**src/rtl/sequenciador_de_instrucao.sv**
```systemverilog
// Multi-cycle instruction sequencer: fetches a 9-bit word over req/ready, then walks the PH1..PH3 phases.
// Optional retired-instruction counter is built only when INSTR_COUNTER_EN is defined.
module sequenciador_de_instrucao #(
    parameter int PC_WIDTH      = 8,
    parameter int FETCH_TIMEOUT = 15,
    parameter int CNT_WIDTH     = 16
) (
    input  logic                 clock,
    input  logic                 resetn,
    input  logic                 run,
    input  logic                 step,
    input  logic [PC_WIDTH-1:0]  pc,
    output logic [PC_WIDTH-1:0]  mem_addr,
    output logic                 mem_req,
    input  logic                 mem_ready,
    input  logic [8:0]           mem_data,
    output logic [8:0]           iin,
    output logic [1:0]           counter,
    output logic                 busy,
    output logic                 halted,
    output logic                 fault,
    output logic [CNT_WIDTH-1:0] instr_count
);

    // Fetch handshake: mem_req rises on entry to FETCH and stays high until the cycle
    // in which mem_ready is sampled high (word accepted) or the timeout expires.
    typedef enum logic [2:0] {
        S_IDLE,
        S_FETCH,
        S_PH1,
        S_PH2,
        S_PH3,
        S_HALT,
        S_ERROR
    } state_t;

    localparam logic [7:0] TMO_LIM = 8'(FETCH_TIMEOUT);
    localparam logic [2:0] OP_HLT  = 3'b011;

    state_t     state;
    logic [7:0] tmo_cnt;
    logic       step_q;
    logic       step_edge;

    assign step_edge = step & ~step_q;

    always_ff @(posedge clock or negedge resetn) begin
        if (!resetn) begin
            state    <= S_IDLE;
            counter  <= 2'b00;
            iin      <= 9'h000;
            mem_req  <= 1'b0;
            mem_addr <= '0;
            busy     <= 1'b0;
            halted   <= 1'b0;
            fault    <= 1'b0;
            tmo_cnt  <= 8'd0;
            step_q   <= 1'b0;
        end else begin
            step_q <= step;
            case (state)
                S_IDLE: begin
                    if (run || step_edge) begin
                        state    <= S_FETCH;
                        mem_addr <= pc;
                        mem_req  <= 1'b1;
                        tmo_cnt  <= 8'd0;
                        busy     <= 1'b1;
                    end
                end
                S_FETCH: begin
                    if (mem_ready) begin
                        iin     <= mem_data;
                        mem_req <= 1'b0;
                        counter <= 2'b01;
                        state   <= S_PH1;
                    end else if (tmo_cnt + 8'd1 == TMO_LIM) begin
                        mem_req <= 1'b0;
                        fault   <= 1'b1;
                        busy    <= 1'b0;
                        state   <= S_ERROR;
                    end else begin
                        tmo_cnt <= tmo_cnt + 8'd1;
                    end
                end
                S_PH1: begin
                    // HLT stops here so the PC write in PH2/PH3 never happens.
                    if (iin[8:6] == OP_HLT) begin
                        counter <= 2'b00;
                        busy    <= 1'b0;
                        halted  <= 1'b1;
                        state   <= S_HALT;
                    end else begin
                        counter <= 2'b10;
                        state   <= S_PH2;
                    end
                end
                S_PH2: begin
                    counter <= 2'b11;
                    state   <= S_PH3;
                end
                S_PH3: begin
                    counter <= 2'b00;
                    if (run) begin
                        state    <= S_FETCH;
                        mem_addr <= pc;
                        mem_req  <= 1'b1;
                        tmo_cnt  <= 8'd0;
                    end else begin
                        busy  <= 1'b0;
                        state <= S_IDLE;
                    end
                end
                S_HALT: begin
                    halted <= 1'b1;
                end
                S_ERROR: begin
                    fault <= 1'b1;
                end
                default: begin
                    state   <= S_IDLE;
                    counter <= 2'b00;
                    mem_req <= 1'b0;
                    busy    <= 1'b0;
                end
            endcase
        end
    end

`ifdef INSTR_COUNTER_EN
    logic [CNT_WIDTH-1:0] retired;

    always_ff @(posedge clock or negedge resetn) begin
        if (!resetn) begin
            retired <= '0;
        end else if (state == S_PH3 && retired != '1) begin
            retired <= retired + 1'b1;
        end
    end

    assign instr_count = retired;
`else
    assign instr_count = '0;
`endif

endmodule

```
**config.mk**
```make
export PLATFORM = asap7
export DESIGN_NAME = sequenciador_de_instrucao
export DESIGN_NICKNAME = d
export VERILOG_FILES = /design/src/rtl/sequenciador_de_instrucao.sv
export SDC_FILE = /design/constraint.sdc
export NUM_CORES = 1
export LEC_CHECK = 0
export ABC_CLOCK_PERIOD_IN_PS = 215
export BUFFER_PORTS_ARGS = -buffer_cell BUFx2_ASAP7_75t_R
export CORE_MARGIN = 1
export CORE_UTILIZATION = 50
export CORNER = BC
export CTS_BUF_LIST = BUFx2_ASAP7_75t_R
export DETAILED_ROUTE_END_ITERATION = 7
export GPL_ROUTABILITY_DRIVEN = 0
export PLACE_DENSITY = 0.85
export SLEW_MARGIN = 20
export SYNTH_ARGS = -nofsm -noshare
export SYNTH_HDL_FRONTEND = slang
export SYNTH_SLANG_ARGS = --single-unit
export TNS_END_PERCENT = 100
```
**constraint.sdc**
```tcl
# times in ps, capacitances in fF
create_clock -name clock -period 215 [get_ports clock]
set_input_delay 43 -clock clock [delete_from_list [all_inputs] [get_ports clock]]
set_output_delay 43 -clock clock [all_outputs]
set_load 2 [all_outputs]
```
==> results of run 1 <==
-- report_power, final --
part / total (mW) / switching, mW / internal, mW
sequential: 0.411 / 0.0561 / 0.355
combinational: 0.672 / 0.348 / 0.324
clock: 0.138 / 0.0956 / 0.0423
total: 1.22 / 0.499 / 0.722
-- final cells by class --
cell class	count	area (sq um)
tie cells	51	2.23
repair buffers	53	3.98
flip-flops and latches	35	13.3
inverters	40	1.79
multi-input cells	126	12.4
fillers	345	21.7
well taps	56	1.63
clock inverters	3	0.277
clock buffers	5	0.365
-- synth_stat cells (2+ instances only) --
| master | count |
|---|---|
| AND5x1 | 2 |
| OR4x1 | 2 |
| AO32x1 | 2 |
| BUFx3 | 3 |
| DFFASRHQNx1 | 35 |
| AND4x1 | 8 |
| OR5x1 | 2 |
| BUFx2 | 18 |
| OAI21x1 | 3 |
| AND2x2 | 25 |
| NAND2x1 | 4 |
| OA211x2 | 5 |
| OR2x2 | 3 |
| INVx1 | 39 |
| NOR2x1 | 7 |
| AO21x1 | 31 |
| AND3x1 | 8 |
| AO221x2 | 2 |
| AO221x1 | 2 |
| OR3x1 | 7 |
| OA21x2 | 5 |
-- worst max path at each step --
stage	start	endpoint	slack (ps)	cells after the start
finish	state[1]	tmo_cnt[7]	6	4
global route	state[1]	tmo_cnt[5]	4	4
CTS	state[1]	tmo_cnt[7]	11	4
detailed placement	state[1]	tmo_cnt[7]	15	4
global placement	state[1]	tmo_cnt[7]	17	4
floorplan	tmo_cnt[2]	tmo_cnt[5]	24	6
-- flip-flops by register name, indices dropped and copies added, names as in the netlist --
signal and cells:
iin 9, mem_addr 8, tmo_cnt 8, state 3, counter 2, busy 1, fault 1, halted 1
mem_req 1, step_q 1
-- cells by family (layout without fill, tap and decap cells) --
logic type	Yosys count	after routing	share of synthesized area [%]
AND/OR/NAND/NOR	70	70	22.2
AO/OA/AOI/OAI	56	56	20.0
flip-flops	35	35	45.2
buffers and inverters	63	101	12.4
other	2	51	0.298
-- per-stage QoR --
| stage | hold slack (ps) | setup WS (ps) | total power [mW] | instance area [sq um] | util [%] |
|---|---|---|---|---|---|
| after floorplan | 26.1 | 23.7 | 0.942 | 31.5 | - |
| after global placement | 46.1 | 16.6 | 1.08 | 35.2 | 61.1 |
| after detailed placement | 46.1 | 14.8 | 1.09 | 35.2 | 61.1 |
| after CTS | 0.657 | 10.5 | 1.22 | 35.8 | 62.3 |
| after global routing | 11.1 | 3.92 | 1.27 | 35.9 | 62.4 |
| final | 13.5 | 6.40 | 1.22 | 35.9 | 62.4 |
-- critical path, cell delays in order (launching register included) --
cell         delay, ps
DFFASRHQNx1         71
OA211x2             49
INVx4               11
AO32x1              34
AO221x2             29
-- layer usage --
layer / up-vias / track usage [%] / share of wire, % / wire length (um)
M1: 859 / - / - / -
M2: 1218 / 15.5 / 33 / 187
M3: 159 / 16.4 / 50 / 284
M4: 48 / 3.31 / 9.6 / 55
M5: 0 / 4.40 / 7.9 / 45
M6: 0 / 0 / 0 / 0
M7: - / 0 / 0 / 0
==> impl_metrics.json, run 1 <==
{
  "grt_pass1_vias": 2219,
  "cts.reportedPaths.clkPinSlew_ps": 26,
  "maxSlewHeadroom_pct": 64.1,
  "hold_path_end": "step_q",
  "finalCritPeriodShare_pct": 97.0,
  "syn_avg_cell_area_sq_um": 0.130,
  "reg2regPathDepth": 4,
  "fin_setup_tns_ps": 0,
  "crit_path_start_kind": "flip-flop",
  "die_h_um": 9.66,
  "port_buffers": 44,
  "grt_overflow": 0,
  "syn_to_final_growth_pct": 22.4,
  "finalHoldViolCount": 0,
  "worstReg2RegEnd": "tmo_cnt[7]",
  "drc": 0,
  "yosysWarnings": 1,
  "start_util_pct": 51.0,
  "finalSetupViolations": 0,
  "synth_top_cell_area_share_pct": 45.2,
  "htree_levels": 2,
  "synth_ff_type": "DFFASRHQNx1",
  "period_minus_slack_ps": 209,
  "synth_cells": 226,
  "leakage_nw": 17.1,
  "regToRegSetupSlack_ps": 6,
  "cts_buffer_depth": 2,
  "dpl.hpwl_um": 454,
  "grt_usage_pct": 8.07,
  "vdd_ir_drop_max_v": 0.00599,
  "run_status": "completed",
  "layout_common_cells": "BUFx2, INVx1, DFFASRHQNx1, TIEHIx1, AO21x1",
  "final_common_cell": "BUFx2",
  "clock_latency_ps": 41,
  "coreArea_sq_um": 57.6,
  "fin_nets": 334,
  "async_flop_share_pct": 100,
  "synthDistinctLibCells": 34,
  "vias_per_cell": 6.19,
  "first_pass_iters": 4,
  "cap_violations": 0,
  "p_per_area_nw_per_um2": 34000,
  "ys_seq_elements": 35,
  "cts_tree": "done",
  "skew_ps": 4.27,
  "wirelength_um": 573,
  "cts-root-buf": "BUFx2",
  "cts.hold.buffers_added": 0,
  "num_io_pins": 61,
  "final_cells": 369,
  "drive_gt1_share_pct": 33.9,
  "postCtsSetupBuffers": 0,
  "rsz0062_at_grt": "false",
  "worstHoldStart": "step",
  "cp.arrival_ps": 236,
  "wl_per_cell_um": 1.55,
  "rows": 28,
  "path_class": "reg -> reg",
  "r2r_start": "state[1]",
  "grt_pass1_wl_um": 938,
  "ys_top_cells_by_area": "DFFASRHQNx1, AO21x1, AND2x2, INVx1, BUFx2",
  "worstHoldPathCells": 2,
  "worst_pin_slew_ps": 115,
  "ctsResizeCount": 0,
  "hold_path_class": "in -> reg",
  "vias": 2284,
  "seq_area_frac_synth_pct": 45.2,
  "fmax_mhz": 4790,
  "drv_slew": 0,
  "antenna_left": 0,
  "worstPathRequired_ps": 242,
  "cp_max_fo": 12,
  "die_area_sq_um": 93.3,
  "drtIter0Drc": 56,
  "endpoint_kind": "flip-flop",
  "diodes": 0,
  "grt_max_degree": 36,
  "numPlacedInstances": 360,
  "cts_sinks": 35,
  "chipWidth_um": 9.66,
  "netlist_area_sq_um": 29.4,
  "cts_made_buffers": 5,
  "yosysTopAreaCell": "DFFASRHQNx1"
}
Note: power is estimated with default switching activity, not from simulation.
==> run 2, diff against run 1 <==
--- a/config.mk
+++ b/config.mk
@@ -5,15 +5,17 @@
 export SDC_FILE = /design/constraint.sdc
 export NUM_CORES = 1
 export LEC_CHECK = 0
+export ABC_AREA = 1
 export ABC_CLOCK_PERIOD_IN_PS = 215
 export BUFFER_PORTS_ARGS = -buffer_cell BUFx2_ASAP7_75t_R
+export CAP_MARGIN = 40
 export CORE_MARGIN = 1
 export CORE_UTILIZATION = 50
 export CORNER = BC
 export CTS_BUF_LIST = BUFx2_ASAP7_75t_R
 export DETAILED_ROUTE_END_ITERATION = 7
 export GPL_ROUTABILITY_DRIVEN = 0
-export PLACE_DENSITY = 0.85
+export PLACE_DENSITY = 0.84
 export SLEW_MARGIN = 20
 export SYNTH_ARGS = -nofsm -noshare
 export SYNTH_HDL_FRONTEND = slang
==> impl_metrics.json, run 2 <==
{
  "ys_seq_elements": 35,
  "cp.arrival_ps": 234,
  "diodes": 0,
  "fin_nets": 356,
  "fin_area_sq_um": 38.1,
  "hold_path_end": "step_q",
  "yosysTopAreaCell": "DFFASRHQNx1",
  "vias_per_cell": 5.44,
  "finalHoldViolCount": 0,
  "regToRegSetupSlack_ps": 6,
  "final_util_pct": 64.4,
  "clock_latency_ps": 38,
  "grt_pass1_wl_um": 888,
  "final_common_cell": "BUFx2",
  "wirelength_um": 524,
  "skew_ps": 3.59,
  "synth_top_cell_area_share_pct": 42.7,
  "drive_gt1_share_pct": 27.2,
  "largest_reg_flops": 9,
  "drc": 0,
  "synth_cells": 241,
  "rsz0062_at_grt": "false",
  "async_flop_share_pct": 100,
  "period_minus_slack_ps": 209,
  "start_util_pct": 52.5,
  "synthDistinctLibCells": 27,
  "cts_tree": "done",
  "endpoint_kind": "flip-flop",
  "cp_max_fo": 7,
  "leakage_nw": 23.0,
  "cts_sinks": 35,
  "r2r_start": "tmo_cnt[2]",
  "top_register": "iin",
  "ys_top_cells_by_area": "DFFASRHQNx1, NOR2x1, NAND2x1, OAI21x1, AO21x1",
  "cap_violations": 0,
  "top_regs": "iin (9), mem_addr (8), tmo_cnt (8)",
  "vias": 2128,
  "yosysWarnings": 1,
  "rows": 28,
  "vdd_ir_drop_max_v": 0.00200,
  "syn_to_final_growth_pct": 22.7,
  "coreArea_sq_um": 59.2,
  "ctsResizeCount": 0,
  "place_area_sq_um": 37.3,
  "num_io_pins": 61,
  "grt_usage_pct": 6.96,
  "die_h_um": 9.88,
  "die_area_sq_um": 97.7,
  "wl_per_cell_um": 1.34,
  "seq_area_frac_synth_pct": 42.7,
  "dpl.hpwl_um": 423,
  "chipWidth_um": 9.88,
  "worstPathRequired_ps": 240,
  "crit_path_start_kind": "flip-flop",
  "p_per_area_nw_per_um2": 8880,
  "grt_max_degree": 36,
  "finalCritPeriodShare_pct": 97.2,
  "netlist_top_cells_count": "INVx1, DFFASRHQNx1, NOR2x1, NAND2x1, AO21x1",
  "hold_path_class": "in -> reg",
  "fmax_mhz": 4790,
  "yosysMostFrequentCell": "INVx1",
  "cts.reportedPaths.clkPinSlew_ps": 24,
  "worst_pin_slew_ps": 117,
  "drtIter0Drc": 39,
  "worstReg2RegEnd": "mem_req",
  "netlist_area_sq_um": 31.1,
  "grt_pass1_vias": 2095,
  "first_pass_iters": 2,
  "htree_levels": 2,
  "cts_made_buffers": 5,
  "path_class": "reg -> reg",
  "maxSlewHeadroom_pct": 63.4,
  "fin_setup_tns_ps": 0,
  "antenna_left": 0,
  "cts_buffer_depth": 2,
  "worstHoldStart": "step",
  "grt_overflow": 0,
  "run_status": "completed",
  "worstHoldPathCells": 2,
  "syn_avg_cell_area_sq_um": 0.129,
  "port_buffers": 44,
  "synth_ff_type": "DFFASRHQNx1",
  "cts-root-buf": "BUFx2",
  "drv_slew": 0,
  "reg2regPathDepth": 10,
  "finalSetupViolations": 0,
  "layout_common_cells": "BUFx2, INVx1, DFFASRHQNx1, TIEHIx1, NOR2x1"
}
## run 2: changes by cell type in the layout (fill, tap and decap cells not counted), moves of 6 or more
cell,change
AND2x2,-19
AND4x1,-8
AO21x1,-9
BUFx3,+8
NAND2x1,+21
NAND2x2,+6
NOR2x1,+23
OAI21x1,+14
OR3x1,-6
## run 2: final cells by class
class | count | area [sq um]
clock buffers | 6 | 0.437
clock inverters | 2 | 0.117
fillers | 348 | 21.1
inverters | 44 | 2.01
multi-input cells | 136 | 13.7
flip-flops and latches | 35 | 13.3
well taps | 56 | 1.63
tie cells | 51 | 2.23
repair buffers | 61 | 4.68
## run 2: repair_timing
action | in CTS | in global routing
setup endpoints to repair | 0 | 1
setup buffers | 0 | 2
endpoints found under the hold margin | 0 | 1
hold buffers | 0 | 1
## run 2: power breakdown
group / internal (mW) / leakage (nW) / switching [mW]
combinational: 0.00707 / 18.3 / 0.0185
sequential: 0.190 / 4.30 / 0.000168
clock: 0.0404 / 0.326 / 0.0821
## run 2: metrics by stage
stage	std cells	total power [mW]	setup WS [ps]	hold WS (ps)
2_1_floorplan	290	0.214	3.87	26.1
3_3_place_gp	380	0.222	15.8	37.4
3_5_place_dp	380	0.222	12.1	37.9
4_1_cts	388	0.340	7.97	1.52
5_1_grt	391	0.350	0.302	11.8
6_report	391	0.339	6.02	14.1
## run 2: logic make-up (layout without fill, tap and decap cells)
group / after synthesis / after routing / synth area share [%]
flops: 35 / 35 / 42.7
simple gates: 89 / 89 / 28.3
buf+inv: 68 / 113 / 12.8
other cells: 2 / 51 / 0.281
compound gates: 45 / 45 / 14.9
xor+xnor: 2 / 2 / 1.03
## run 2: worst max-delay path, cell delays in order, from the launching register on
cell and delay (ps):
DFFASRHQNx1 54, NOR2x1 20, NAND2x2 19, INVx4 8
NAND2x2 9, NAND2x2 9, NAND2x2 15, OAI21x1 16
INVx2 21, OAI21x1 11, NAND2x1 9
## run 2: how the worst max path moves through the flow
stage               cells past startpoint          to        from
finish                                 10     mem_req  tmo_cnt[2]
detailed placement                     10     mem_req  tmo_cnt[2]
global placement                       10     mem_req  tmo_cnt[2]
floorplan                              10  tmo_cnt[2]  tmo_cnt[4]
CTS                                     9        busy    state[2]
global route                           10  tmo_cnt[7]  tmo_cnt[2]
## run 2: metal layers
layer	vias to the layer above	wire, um	GRT usage [%]	share of wire, %
M1	855	-	-	-
M2	1116	178	13.7	34
M3	107	267	14.3	51
M4	50	41	2.52	7.8
M5	0	37	3.57	7.1
M6	0	0	0	0
M7	-	0	0	0
